**src/rtl/bcd_scan_counter_pkg.sv**
```systemverilog
// Shared constants and helpers for the four-decade BCD counter with multiplexed display scan.
package bcd_scan_counter_pkg;

  localparam int unsigned NUM_DIGITS = 4;
  localparam int unsigned DIGIT_W    = 4;
  localparam int unsigned SLOT_W     = 2;
  localparam int unsigned VALUE_W    = NUM_DIGITS * DIGIT_W;

  localparam logic [DIGIT_W-1:0]    BCD_MAX   = 4'd9;
  localparam logic [NUM_DIGITS-1:0] ANODE_OFF = 4'b1111;

  // Active-low one-cold anode pattern for a scan slot.
  function automatic logic [NUM_DIGITS-1:0] anode_sel(input logic [SLOT_W-1:0] slot);
    return ANODE_OFF & ~(NUM_DIGITS'(1) << slot);
  endfunction

endpackage

```
**src/rtl/bcd_scan_counter_digit.sv**
```systemverilog
// One BCD decade: up/down counter with ripple carry/borrow in and out.
module bcd_digit
  import bcd_scan_counter_pkg::*;
(
  input  logic               clk,
  input  logic               rst_n,
  input  logic               clr,
  input  logic               up,
  input  logic               cin,
  output logic               cout,
  output logic [DIGIT_W-1:0] digit
);

  logic [DIGIT_W-1:0] digit_q;
  logic [DIGIT_W-1:0] digit_d;

  always_comb begin
    digit_d = digit_q;
    if (clr) begin
      digit_d = '0;
    end else if (cin) begin
      if (up) begin
        digit_d = (digit_q == BCD_MAX) ? '0 : digit_q + DIGIT_W'(1);
      end else begin
        digit_d = (digit_q == '0) ? BCD_MAX : digit_q - DIGIT_W'(1);
      end
    end
  end

  always_ff @(posedge clk or negedge rst_n) begin
    if (!rst_n) begin
      digit_q <= '0;
    end else begin
      digit_q <= digit_d;
    end
  end

  // Pass the step on when this decade wraps in the current direction.
  assign cout  = cin & (up ? (digit_q == BCD_MAX) : (digit_q == '0));
  assign digit = digit_q;

endmodule

```
**src/rtl/bcd_scan_counter.sv**
```systemverilog
// Four-decade up/down BCD counter with a time-multiplexed 7-segment digit scan.
module bcd_scan_counter
  import bcd_scan_counter_pkg::*;
#(
  parameter int unsigned SCAN_DIV = 50000
) (
  input  logic                  clk,
  input  logic                  rst_n,
  input  logic                  step,
  input  logic                  up,
  input  logic                  clr,
  output logic [VALUE_W-1:0]    value,
  output logic [DIGIT_W-1:0]    hex,
  output logic [NUM_DIGITS-1:0] an,
  output logic                  carry
);

  localparam int unsigned     PRE_W    = (SCAN_DIV > 2) ? $clog2(SCAN_DIV) : 1;
  localparam logic [PRE_W-1:0] PRE_LAST = PRE_W'(SCAN_DIV - 1);

  logic [NUM_DIGITS:0]  chain;
  logic [DIGIT_W-1:0]   digits [NUM_DIGITS];

  logic                 carry_q, carry_d;
  logic [PRE_W-1:0]     pre_q, pre_d;
  logic [SLOT_W-1:0]    slot_q, slot_d;

  assign chain[0] = step;

  for (genvar i = 0; i < NUM_DIGITS; i++) begin : g_digit
    bcd_digit u_digit (
      .clk   (clk),
      .rst_n (rst_n),
      .clr   (clr),
      .up    (up),
      .cin   (chain[i]),
      .cout  (chain[i+1]),
      .digit (digits[i])
    );
    assign value[i*DIGIT_W +: DIGIT_W] = digits[i];
  end

  // Wrap pulse from the top decade; a clear suppresses it.
  always_comb begin
    carry_d = chain[NUM_DIGITS] & ~clr;
  end

  // Free-running prescaler and slot rotation.
  always_comb begin
    pre_d  = pre_q + PRE_W'(1);
    slot_d = slot_q;
    if (pre_q == PRE_LAST) begin
      pre_d  = '0;
      slot_d = slot_q + SLOT_W'(1);
    end
  end

  always_ff @(posedge clk or negedge rst_n) begin
    if (!rst_n) begin
      carry_q <= 1'b0;
      pre_q   <= '0;
      slot_q  <= '0;
    end else begin
      carry_q <= carry_d;
      pre_q   <= pre_d;
      slot_q  <= slot_d;
    end
  end

  assign carry = carry_q;
  assign hex   = digits[slot_q];
  assign an    = anode_sel(slot_q);

endmodule

```
**config.mk**
```make
export PLATFORM = asap7
export DESIGN_NAME = bcd_scan_counter
export DESIGN_NICKNAME = d
export VERILOG_FILES = /design/src/rtl/bcd_scan_counter_pkg.sv /design/src/rtl/bcd_scan_counter_digit.sv /design/src/rtl/bcd_scan_counter.sv
export SDC_FILE = /design/constraint.sdc
export NUM_CORES = 1
export LEC_CHECK = 0
export ABC_AREA = 1
export BUFFER_PORTS_ARGS = -buffer_cell BUFx2_ASAP7_75t_R
export CORE_MARGIN = 0.5
export CORE_UTILIZATION = 49
export CORNER = WC
export CTS_BUF_LIST = BUFx8_ASAP7_75t_R BUFx16f_ASAP7_75t_R
export CTS_CLUSTER_DIAMETER = 25
export CTS_CLUSTER_SIZE = 28
export DETAILED_ROUTE_END_ITERATION = 7
export PLACE_DENSITY = 0.8
export SETUP_SLACK_MARGIN = 50.0
export SLEW_MARGIN = 10
export SYNTH_ARGS = -nofsm -noshare
export SYNTH_HDL_FRONTEND = slang
export SYNTH_HIERARCHICAL = 1
export SYNTH_MINIMUM_KEEP_SIZE = 0
export SYNTH_SLANG_ARGS = --single-unit
```
**constraint.sdc**
```tcl
# times in ps, capacitances in fF
create_clock -name clk -period 814 [get_ports clk]
set_clock_uncertainty 10 [all_clocks]
set_input_delay 81.4 -clock clk [delete_from_list [all_inputs] [get_ports clk]]
set_output_delay 81.4 -clock clk [all_outputs]
set_load 3 [all_outputs]
```
==> results by stage, run 1 <==
Global routing:
- The number of global-route vias before repair is 2766.
- Entering global routing, the biggest net connects 36 pins.
- Global routing finished with a remaining overflow of 0.
- The global router's overall resource usage is ~8.8%.
- The first global-routing pass estimated 1230 um of wire.

Routing:
- For this run, the detailed router's first-pass iteration total came to 4.
- The number of nets with antenna violations after detailed routing is 0.
- The per-cell via count in the routed design is 6.03.
- After detailed routing, the average wire length per cell comes to 1.54 um.
- Wires add up to 713 um.
- The starting DRC count in detailed routing is 30.
- The remaining routing DRC violations is 0.
- The vias after detailed routing is approximately 2800.

Clock network:
- Buffers added to address setup during post-CTS repair amount to 0.
- The number of resized instances in the post-cts repair step is 0.
- The TritonCTS clock tree is built.
- After clock tree synthesis, the clock-pin slew on the worst setup and hold paths is ~21 ps.
- Counting along the longest clock path gives a buffer depth of 2.
- The clock net in this run drives a total of 35 sinks.
- The number of hold buffers added after CTS was 0.
- The clock latency of the later-clocked register in the worst-skew pair is about 67 ps.
- The CTS buffer count is 5.
- The tree is rooted in a BUFx8_ASAP7_75t_R.
- The number of H-tree levels is 2.

Min path:
- The worst hold path belongs to the class in2reg.
- The start point of the worst hold path is clr.
- The number of stages on the worst hold path is 2.
- The worst hold path terminates at carry.

Finish:
- The cell area after layout is around 48 um2.
- The area added between synthesis and finish is 12.8%.
- The number of antenna diodes in the final layout is 0.
- The fraction of layout instances using a drive strength above 1 is between 20% and 30%.
- The final layout contains approximately 400 nets.
- The final standard cell count with taps included and fillers excluded is roughly 460.

Die:
- The vertical extent of the die is between 10 and 15 um.
- The x dimension of the die is ~10 um.
- The starting utilization of the core area is 50.3%.
- The number of top-level pins is 30.
- The die covers around 110 um2.
- The placement row count is 34.
- The region available for standard cell placement spans around 85 um2.

STA:
- Setup violations remaining at the end of the flow were counted as 0.
- For the finished layout, the period the worst path requires is around 570 ps.
- After layout, the worst setup slack is between 200 and 250 ps.
- The tightest slew margin relative to the limit is between 20% and 30%.
- The total negative slack for setup checks is 0 ps.
- The final clock period utilization by the worst path is a little over two thirds.
- The final hold violation count is 0.
- Static timing analysis puts the maximum clock frequency at 1.75 GHz.
- Setup repair after global routing left no endpoint under its margin.
- The measured slew at the worst slew-check pin is roughly 240 ps.
- The count of final max-slew check failures is 0.

Synth:
- The cell count after synthesis came out at 336.
- The share of flip-flops with an asynchronous set or reset is 100%.
- The proportion of netlist area held by the largest area contributor is a little under a third.
- The flip-flop and latch count after synthesis is 35.
- Sorting the synthesized cells by area gives the leading types as DFFASRHQNx1_ASAP7_75t_R 31%, NAND2x1_ASAP7_75t_R 10%, NOR2x1_ASAP7_75t_R 9.9%.
- The synthesized netlist occupies a cell area of between 40 and 50 um2.
- The sequential fraction of the synthesis area is 31.1%.
- Counting instances in the post-synthesis netlist gives the leading cell types as 51 x NAND2x1_ASAP7_75t_R, 48 x NOR2x1_ASAP7_75t_R, 39 x INVx1_ASAP7_75t_R, 35 x DFFASRHQNx1_ASAP7_75t_R, 27 x OAI21x1_ASAP7_75t_R.
- The netlist uses 31 different library cells.
- The mean instance size in the synthesized netlist is 0.127 um2.
- The cell type contributing the most total cell area after synthesis is DFFASRHQNx1_ASAP7_75t_R.
- The most frequently used cell type in the post-synthesis netlist is NAND2x1_ASAP7_75t_R.
- The most used flip-flop cell after synthesis is DFFASRHQNx1_ASAP7_75t_R.
- The count of warnings emitted by yosys is 36.

Critical path:
- The worst setup path is captured at a register.
- Data on the critical path is required at its endpoint by 864 ps.
- The setup path with the least slack is of type reg2reg.
- The reg-to-reg critical path endpoint is g_digit[3].u_digit/digit[0].
- The launching point of the worst reg2reg path is g_digit[0].u_digit/digit[3].
- Traced cell by cell, the critical path runs through INVx5, NAND2x2, OAI21x1, OA211x2, OA211x2, OA211x2, NOR2x1, OR2x2, NOR2x1, AO21x1.
- The worst setup path is launched from a register.
- The cell at the slowest stage of the critical path is DFFASRHQNx1_ASAP7_75t_R.
- The count of cells along the worst register-to-register path is 10.
- The total buffers and inverters traversed by the critical path is 1.
- In this run the worst setup path begins at g_digit[0].u_digit/digit[3].
- The dominant cell type by count on the critical path is OA211x2_ASAP7_75t_R.
- On the worst path, the slowest cell contributes a delay of 121 ps.
- In this run the register-to-register setup slack is roughly 240 ps.
- Data arrives at the worst endpoint at approximately 620 ps.
- The cell family contributing the most delay on the critical path is compound AO/OA/AOI/OAI gates.
- Of all nets on the critical path, the largest fanout is 6.

Outcome:
- The flow ran to the end, and the final reports show no timing, DRC or antenna violations.

Placement:
- The number of instances in the placed design is between 400 and 500.
- The area after detailed placement is between 40 and 50 um2.
- Routability-driven placement finished with a final weighted congestion of just under 0.6.
- The setup slack at placement is ~230 ps.
- The HPWL reported at the end of detailed placement is approximately 580 um.
- The count of buffers from port buffering is 29.

Pwr:
- Power spread over the standard cell area amounts to between 2000 and 2500 nW/um2.
- Across the VDD grid, the largest voltage drop is roughly 930 uV.
- The total power of the final layout is roughly 120 uW.
- For this design the static power due to leakage is 0.499 uW.

Run:
- The tool flagged a number of max-cap violations equal to 0.
-- metrics by stage --
step	hold slack, ps	utilization, %
after floorplan	43.2	-
after global placement	83.4	55.5
after detailed placement	85.7	55.5
after CTS	48.4	56.7
after global routing	51.0	56.7
final	50.7	56.7
-- logic make-up (layout without fill, tap and decap cells) --
kind of cell | after synthesis | count (layout) | share of synthesized area (%)
AO/OA/AOI/OAI | 73 | 73 | 19.3
XOR/XNOR | 13 | 13 | 5.00
buffers and inverters | 59 | 88 | 8.52
flip-flops | 35 | 35 | 31.1
other | 5 | 35 | 0.513
AND/OR/NAND/NOR | 151 | 151 | 35.5
-- cell usage in the layout (no fill, tap or decap), types with 4 or more instances in the layout --
| cell | synthesis | routed |
|---|---|---|
| AND3x1_ASAP7_75t_R | 5 | 5 |
| AO21x1_ASAP7_75t_R | 15 | 15 |
| XOR2x2_ASAP7_75t_R | 7 | 7 |
| INVx1_ASAP7_75t_R | 39 | 39 |
| OR2x2_ASAP7_75t_R | 4 | 4 |
| INVx2_ASAP7_75t_R | 4 | 7 |
| INVx5_ASAP7_75t_R | 4 | 4 |
| INVx3_ASAP7_75t_R | 4 | 4 |
| NAND2x1_ASAP7_75t_R | 51 | 51 |
| DFFASRHQNx1_ASAP7_75t_R | 35 | 35 |
| NAND2x2_ASAP7_75t_R | 8 | 8 |
| AND2x2_ASAP7_75t_R | 10 | 10 |
| NAND3x1_ASAP7_75t_R | 11 | 11 |
| OA211x2_ASAP7_75t_R | 4 | 4 |
| AOI22x1_ASAP7_75t_R | 4 | 4 |
| OAI21x1_ASAP7_75t_R | 27 | 27 |
| AOI21x1_ASAP7_75t_R | 16 | 16 |
| OA21x2_ASAP7_75t_R | 4 | 4 |
| BUFx8_ASAP7_75t_R | 0 | 5 |
| NOR2x1_ASAP7_75t_R | 48 | 48 |
| AND2x4_ASAP7_75t_R | 5 | 5 |
| TIEHIx1_ASAP7_75t_R | 5 | 35 |
| NOR2x2_ASAP7_75t_R | 4 | 4 |
| BUFx2_ASAP7_75t_R | 0 | 29 |
-- report_power, final --
part           switching [uW]  total [uW]  internal (uW)
Sequential               6.47        37.2           30.7
Clock                    13.7        30.7           17.0
Combinational            31.1        51.0           19.6
Total                    51.2         119           67.3
-- final cells by class --
class,count,area (um2)
fillers,427,36.7
multi-input cells,237,25.5
flip-flops and latches,35,13.3
inverters,51,2.64
repair buffers,29,2.11
well taps,68,1.98
tie cells,35,1.53
clock buffers,5,0.875
clock inverters,3,0.175
-- worst max-delay path by stage --
stage,end,slack [ps],cells after the start
after floorplan,g_digit[3].u_digit/digit[0],203,13
after global placement,g_digit[3].u_digit/digit[0],234,9
after detailed placement,g_digit[3].u_digit/digit[0],228,9
after CTS,g_digit[3].u_digit/digit[0],244,10
after global routing,g_digit[3].u_digit/digit[0],227,10
final,g_digit[3].u_digit/digit[0],243,10
-- flip-flops by register name, summed over array words and instances, names as in the netlist --
signal,flops
carry,1
pre_q,16
slot_q,2
g_digit.u_digit/digit,16
-- layer usage --
layer  vias to the layer above  track usage [%]  wire length [um]
M1                        1125                -                 -
M2                        1550             18.7               260
M3                         100             19.5               395
M4                          18             2.10                45
M5                           0             1.87                11
M6                           0                0                 0
M7                           -                0                 0
Power figures use the tool's default switching activity.
==> inputs of run 2 (changes only) <==
--- a/config.mk
+++ b/config.mk
@@ -14,7 +14,7 @@
 export CTS_CLUSTER_DIAMETER = 25
 export CTS_CLUSTER_SIZE = 28
 export DETAILED_ROUTE_END_ITERATION = 7
-export PLACE_DENSITY = 0.8
+export PLACE_DENSITY = 0.82
 export SETUP_SLACK_MARGIN = 50.0
 export SLEW_MARGIN = 10
 export SYNTH_ARGS = -nofsm -noshare
==> constraint.sdc (replaced) <==
# times in ps, capacitances in fF
create_clock -name clk -period 510 [get_ports clk]
set_clock_uncertainty 10 [all_clocks]
set_input_delay 51 -clock clk [delete_from_list [all_inputs] [get_ports clk]]
set_output_delay 51 -clock clk [all_outputs]
set_load 3 [all_outputs]
==> run 2 against run 1 <==
Flip-flop and latch count did not move. Cell area rose by 5.3%. Combinational power rose by 79%. Core utilization rose by 3.0 points. Sequential share of layout area fell by 1.4 points. Hold slack got worse by 32 ps. Power rose by 70%. Critical endpoint unchanged. Largest power group unchanged. First-iteration DRC count rose by 100%. Wire length rose by 4.3%. Clock-buffer cell count rose by 1. Via count rose by 9.4%.
==> results by stage, run 2 (same netlist as run 1, synthesis figures left out) <==
Placement:
- The HPWL reported at the end of detailed placement is 568 um.
- Routability-driven placement finished with a final weighted congestion of 0.547.
- The count of buffers from port buffering is 29.

Finish:
- The filler cell count in the final layout is between 400 and 500.
- The antenna diode instance count is 0.
- The library cells used most frequently in the layout, excluding fill and tap cells, are 51 x NAND2x1_ASAP7_75t_R, 47 x NOR2x1_ASAP7_75t_R, 44 x BUFx2_ASAP7_75t_R, 38 x INVx1_ASAP7_75t_R.
- The post-route netlist has between 30% and 40% of its cells at a drive strength greater than 1.
- The number of nets in the layout is around 430.
- The commonest non-fill, non-tap cell in the layout is NAND2x1_ASAP7_75t_R.
- The area added between synthesis and finish is 18.8%.

STA:
- The count of final max-slew check failures is 0.
- The measured slew at the worst slew-check pin is roughly 240 ps.
- The time the worst path needs with I/O delays and setup is between 400 and 500 ps.
- The number of failing setup endpoints in the final timing report is 0.
- Setup repair after global routing could not meet its margin everywhere.
- Measured against its own limit, the worst slew margin works out to approximately 25%.
- Adding up every negative setup slack in the final design gives 0 ps.
- The final clock period utilization by the worst path is between 90% and 100%.
- On the final layout, the worst hold slack is about 19 ps.
- The final hold violation count is 0.
- Timing would allow up to 2.01 GHz.

Critical path:
- The slowest stage of the critical path belongs to the cell DFFASRHQNx1_ASAP7_75t_R.
- Walking the worst path, the cells encountered are BUFx3, INVx3, NAND2x1, OAI21x1, OA211x2, OA211x2, OA211x2, NOR2x2, OR2x2, NOR2x1, AO21x1.
- The maximum net fanout on the critical path is 3.
- The required time of the critical path is approximately 560 ps.
- The setup path with the least slack is of type reg2reg.
- The sort of element at the start of the critical path is a register.
- STA puts the critical path data arrival time at about 550 ps.
- For the worst flop-to-flop path, the logic depth is 11.
- By instance count, the cell type seen most on the critical path is OA211x2_ASAP7_75t_R.
- In this design, the stage delay of the slowest critical-path cell is between 90 and 100 ps.
- The endpoint class of the critical path is a register.

Pwr:
- VDD sags by at most 1190 uV.
- The sequential share of power is a little under 30%.
- The power per unit of standard cell area is around 4000 nW/um2.
- The net switching power of the design is 83.6 uW.
- The clock network accounts for a little over a quarter of the total power.
- The switching power as a share of total power is 41.2%.
- The analysis attributes to cell leakage a power of 0.555 uW.
- The internal portion of the total power is 119 uW.
- The share of power burned in combinational logic is between 40 and 50%.

Clock network:
- The maximum clock path buffer count is 2.
- The count of clock tree sinks is 35.
- The cell sitting at the root of the clock tree is a BUFx8_ASAP7_75t_R.
- In this run, post-CTS hold repair placed 0 buffers.
- The number of H-tree levels is 2.
- The clock latency of the later-clocked register in the worst-skew pair is around 67 ps.
- The CTS buffer count is 5.
- TritonCTS built the clock tree.
- The clock-pin slew on the worst setup and hold paths is around 21 ps.

Routing:
- The vias after detailed routing is roughly 3100.
- Dividing the detail-routed wire length by the instance count gives about 1.5 um.
- The detailed router put a total of approximately 260 um of wire on M2.
- The per-cell via count in the routed design is approximately 6.3.
- The count of nets left with antenna violations once routing finished came out at 0.
- The number of search-and-repair iterations in the first detailed-routing pass is 4.
- The starting DRC count in detailed routing is 60.
- In the detailed route, the total length drawn on M4 is roughly 74 um.
- After detailed routing, the total wire length is ~740 um.
- The length of routed M3 wiring is roughly 400 um.
- For this run, design rule violations remaining after detail routing come to 0.

Outcome:
- The flow ran to the end, and the final reports show no timing, DRC or antenna violations.

Global routing:
- The total congestion overflow is 0.
- The number of global-route vias before repair is around 2800.
- The maximum number of pins on one net before global-route repair is 36.
- The first global-routing pass estimated around 1300 um of wire.
- In the global route stage, overall resource usage came out at a little under a tenth.

Die:
- The placement row count is 34.
- After floorplanning, the core was sized to cover 84.8 um2.
- The starting utilization of the core area is 50.3%.
- The vertical extent of the die is 10.3 um.
- Measured along the x axis, the die boundary spans just over 10 um.
- The die area is 107 um2.
- The number of top-level pins is 30.

Run:
- Max-cap violations in this run came to 0.

Min path:
- The class of the most critical hold timing path is in2async.
==> run 2: changes by cell type in the layout (fill, tap and decap cells not counted), sizes merged <==
cell | before | now
BUF | 34 | 61
INV | 54 | 52
==> run 2: layout make-up <==
type,instances,area [um2],share of cell area (%)
Clock buffer,6,1.05,2.07
Clock inverter,1,0.0583,0.115
Inverter,51,2.67,5.27
Multi-Input combinational cell,237,25.6,50.6
Sequential cell,35,13.3,26.2
Tap cell,68,1.98,3.92
Tie cell,35,1.53,3.02
Timing Repair Buffer,55,4.46,8.81
==> run 2: what timing repair did <==
| item | in CTS | in global routing |
|---|---|---|
| endpoints found under the hold margin | 0 | 0 |
| gates resized for setup | 2 | 15 |
| endpoints found under the setup margin | 10 | 11 |
| setup buffers | 9 | 5 |
| pin swaps | 2 | 4 |
==> run 2: layer usage <==
metal	track usage (%)	part of all wire, %
M2	20.0	35
M3	18.9	53
M4	2.66	9.9
M5	2.30	1.7
M6	0	0
M7	0	0
==> run 2: power groups by stage <==
stage / clock network [uW] / logic [uW] / registers (uW)
CTS: 53.6 / 87.8 / 58.5
detailed placement: 0 / 84.8 / 59.7
global route: 55.3 / 95.8 / 59.1
global placement: 0 / 84.0 / 59.5
finish: 52.7 / 91.5 / 58.6
floorplan: 0 / 66.9 / 59.6
==> run 2: worst max-delay path, delay by kind of cell (launching register included) <==
kind	cells	cell delay, ps
AOI/OAI and AO/OA	5	244
and+or+nand+nor	4	94
DFF	1	92
buffers and inverters	2	50
==> run 2: path summary, 6_finish.rpt <==
kind | slack, ps | end | startpoint
max | 13 | g_digit[3].u_digit/digit[0] | g_digit[0].u_digit/digit[0]
min | 19 | pre_q[0] | rst_n
max reg2reg | 13 | g_digit[3].u_digit/digit[0] | g_digit[0].u_digit/digit[0]
min reg2reg | 82 | pre_q[12] | pre_q[12]
max in group asynchronous | 420 | g_digit[2].u_digit/digit[0] | rst_n
min in group clk | 20 | carry | clr
==> run 2: metrics by stage <==
step | power, uW | util (%) | worst slack, ps | cells | instance area [um2]
finish | 203 | 59.7 | 12.9 | 488 | 50.6
global route | 210 | 59.7 | 2.28 | 488 | 50.6
CTS | 200 | 58.8 | 20.9 | 483 | 49.8
detailed placement | 144 | 56.7 | 4.21 | 467 | 48.0
global placement | 143 | 56.7 | 12.5 | 467 | 48.0
floorplan | 126 | - | -86.7 | 366 | 44.0
==> inputs of run 3 (changes only) <==
--- a/config.mk
+++ b/config.mk
@@ -6,7 +6,6 @@
 export NUM_CORES = 1
 export LEC_CHECK = 0
 export ABC_AREA = 1
-export BUFFER_PORTS_ARGS = -buffer_cell BUFx2_ASAP7_75t_R
 export CORE_MARGIN = 0.5
 export CORE_UTILIZATION = 49
 export CORNER = WC
@@ -14,7 +13,8 @@
 export CTS_CLUSTER_DIAMETER = 25
 export CTS_CLUSTER_SIZE = 28
 export DETAILED_ROUTE_END_ITERATION = 7
-export PLACE_DENSITY = 0.82
+export DONT_BUFFER_PORTS = 1
+export PLACE_DENSITY = 0.79
 export SETUP_SLACK_MARGIN = 50.0
 export SLEW_MARGIN = 10
 export SYNTH_ARGS = -nofsm -noshare
==> run 3 against run 2 <==
Sequential power decreased by 0.7%. Die area is the same. Worst setup slack better by 11 ps. Wire length shrank 1.3%. Non-clock buffer count decreased by 24. Register-to-register slack improved by 11 ps. First-iteration DRC count decreased by 40%. Critical path type unchanged. Critical endpoint is now g_digit[3].u_digit/digit[1]. Highest routed layer unchanged.
==> results by stage, run 3 (same netlist as run 1, synthesis figures left out) <==
Outcome:
- The flow ran to the end, and the final reports show no timing, DRC or antenna violations.

STA:
- In the finished design, the share of the clock period the worst path needs comes to about 95%.
- Setup repair after global routing could not meet its margin everywhere.
- Across all hold checks on the routed design, the worst slack comes to between 3 and 4 ps.
- The fmax is just over 2 GHz.
- The count of final max-slew check failures is 0.
- The number of failing setup endpoints in the final timing report is 0.
- Headroom to the max-slew limit came out at between 20% and 30%.
- At the pin with the least slew margin, the transition time is around 230 ps.
- The time the worst path needs with I/O delays and setup is just under 500 ps.
- The final hold violation count is 0.

Clock network:
- TritonCTS created 5 clock buffers.
- The maximum clock path buffer count is 2.
- Clock tree synthesis selected as its root buffer the cell BUFx8_ASAP7_75t_R.
- Clock-pin slew was measured on the worst setup and hold paths at around 23 ps.
- The number of H-tree levels is 2.
- The count of clock tree sinks is 35.
- The later pin in the worst-skew pair is clocked with a latency of 68 ps.
- TritonCTS built the clock tree.

Die:
- The vertical extent of the die is 10.3 um.
- The starting utilization of the core area is between 50% and 60%.
- The placement row count is 34.
- The core region is approximately 85 um2.
- The die is approximately 10 um wide.
- The number of top-level pins is 30.
- The floorplan step defined a die boundary enclosing around 110 um2.

Routing:
- In the detailed route, the total length drawn on M4 is between 60 and 70 um.
- The length of routed M3 wiring is between 300 and 400 um.
- The routed layout has 2838 vias.
- The wire length on M2 is between 200 and 300 um.
- The number of nets with antenna violations after detailed routing is 0.
- The starting DRC count in detailed routing is 36.
- The number of search-and-repair iterations in the first detailed-routing pass is 4.
- For this run, design rule violations remaining after detail routing come to 0.
- After detailed routing, the number of vias per cell comes to between 6 and 7.
- For this block, the routed nets add up to 734 um of wire.
- Dividing the detail-routed wire length by the instance count gives ~1.6 um.
- The highest layer used for signal routing is M5.

Critical path:
- The cell at the slowest stage of the critical path is DFFASRHQNx1_ASAP7_75t_R.
- The launching point of the worst reg2reg path is g_digit[0].u_digit/digit[0].
- The data arrival at the endpoint of the critical path is between 500 and 600 ps.
- In this run the register-to-register setup slack is 24 ps.
- For this run, the slowest stage of the critical path takes around 110 ps.
- The endpoint class of the critical path is a register.
- Counting cells, the worst reg-to-reg path comes to 10.
- Of all nets on the critical path, the largest fanout is 4.
- The type of the setup path with the least slack is reg2reg.
- Walking the worst path, the cells encountered are AND2x4, NAND3x1, INVx1, OA211x2, OA211x2, OA211x2, NOR2x2, BUFx6f, NAND2x2, OAI21x1.
- The required time of the critical path is 537 ps.
- The dominant cell type by count on the critical path is OA211x2_ASAP7_75t_R.
- The source of the critical timing path is g_digit[0].u_digit/digit[0].
- The endpoint identified for the worst register-to-register timing path is g_digit[3].u_digit/digit[1].
- The worst setup path is launched from a register.
- The termination of the worst setup path is g_digit[3].u_digit/digit[1].

Finish:
- The number of nets in the layout is 401.
- The area added between synthesis and finish is 15.6%.
- The final standard cell count with taps included and fillers excluded is ~470.
- The fraction of layout instances using a drive strength above 1 is 28.5%.
- The cell area after layout is just under 50 um2.
- The repair_antennas step left the layout with diodes totalling 0.
- The library cells used most frequently in the layout, excluding fill and tap cells, are 46 x NAND2x1_ASAP7_75t_R, 46 x NOR2x1_ASAP7_75t_R, 37 x INVx1_ASAP7_75t_R, 35 x DFFASRHQNx1_ASAP7_75t_R, 35 x TIEHIx1_ASAP7_75t_R.
- The final standard cell utilization of the core is between 50% and 60%.

Global routing:
- The total congestion overflow is 0.
- The global router's overall resource usage is about 8.9%.
- The first-pass GRT wire length is between 1000 and 1500 um.
- Entering global routing, the biggest net connects 36 pins.
- The number of global-route vias before repair is 2667.

Placement:
- The count of buffers from port buffering is 0.
- After legalization and detailed placement, the total HPWL measured approximately 560 um.
- The number of instances in the placed design is around 440.
- After detailed placement, the total cell area comes to roughly 46 um2.
- The final weighted congestion in routability-driven placement is ~0.56.

Run:
- Max-cap violations in this run came to 0.

Pwr:
- The completed layout was analyzed and its total power is approximately 200 uW.
- The power per unit of standard cell area is between 4000 and 5000 nW/um2.
- Summed over all cells, the static leakage comes to 0.511 uW.
- Across the VDD grid, the largest voltage drop is 1840 uV.

Min path:
- The class of the most critical hold timing path is in2reg.
## run 3: cell count changes in the layout (fill, tap and decap cells not counted), sizes merged
cell / previous run / this run
BUF: 61 / 38
## run 3: what timing repair did
item                                   CTS  global route
pin swaps                                6             6
setup buffers                           11             3
setup endpoints to repair                8            10
hold buffers                             4             0
endpoints found under the hold margin   48             0
gates resized for setup                  7             8
## run 3: worst max-delay path: cells and delay by family, from the launching register on
family / cells / cell delay (ps)
AOI/OAI and AO/OA: 4 / 185
buffers and inverters: 2 / 52
DFF: 1 / 106
and+or+nand+nor: 4 / 101
## run 3: report_power, final
group          internal (uW)  switching, uW  total, uW
Clock                   37.1           22.8       59.8
Combinational           33.3           51.5       85.2
Sequential              48.9           9.20       58.2
Total                    119           83.4        203
## run 3: worst min-delay path by stage
stage	slack [ps]	endpoint	depth (start not counted)	start
floorplan	13	carry	0	rst_n
global placement	14	pre_q[0]	0	rst_n
detailed placement	14	pre_q[0]	0	rst_n
CTS	1	g_digit[2].u_digit/digit[3]	2	clr
global route	6	g_digit[0].u_digit/digit[0]	2	step
finish	4	g_digit[0].u_digit/digit[0]	2	step
## run 3: per-stage QoR
stage / setup WS (ps) / setup TNS, ps
floorplan: -86.7 / -386
global placement: 8.91 / 0
detailed placement: 1.25 / 0
CTS: 26.9 / 0
global route: 15.4 / 0
finish: 24.0 / 0
## run 3: routing by layer
layer | up-vias | global-route usage [%]
M7 | - | 0
M6 | 0 | 0
M5 | 0 | 1.75
M4 | 21 | 2.21
M3 | 129 | 19.0
M2 | 1559 | 19.8
M1 | 1129 | -
## run 3: final cells by class
type | count | area (um2)
tie | 35 | 1.53
clock inverter | 1 | 0.0875
fill | 459 | 35.5
timing repair buffer | 31 | 2.48
clock buffer | 7 | 1.22
multi-input combinational | 237 | 26.0
sequential | 35 | 13.3
inverter | 51 | 2.68
tap | 68 | 1.98
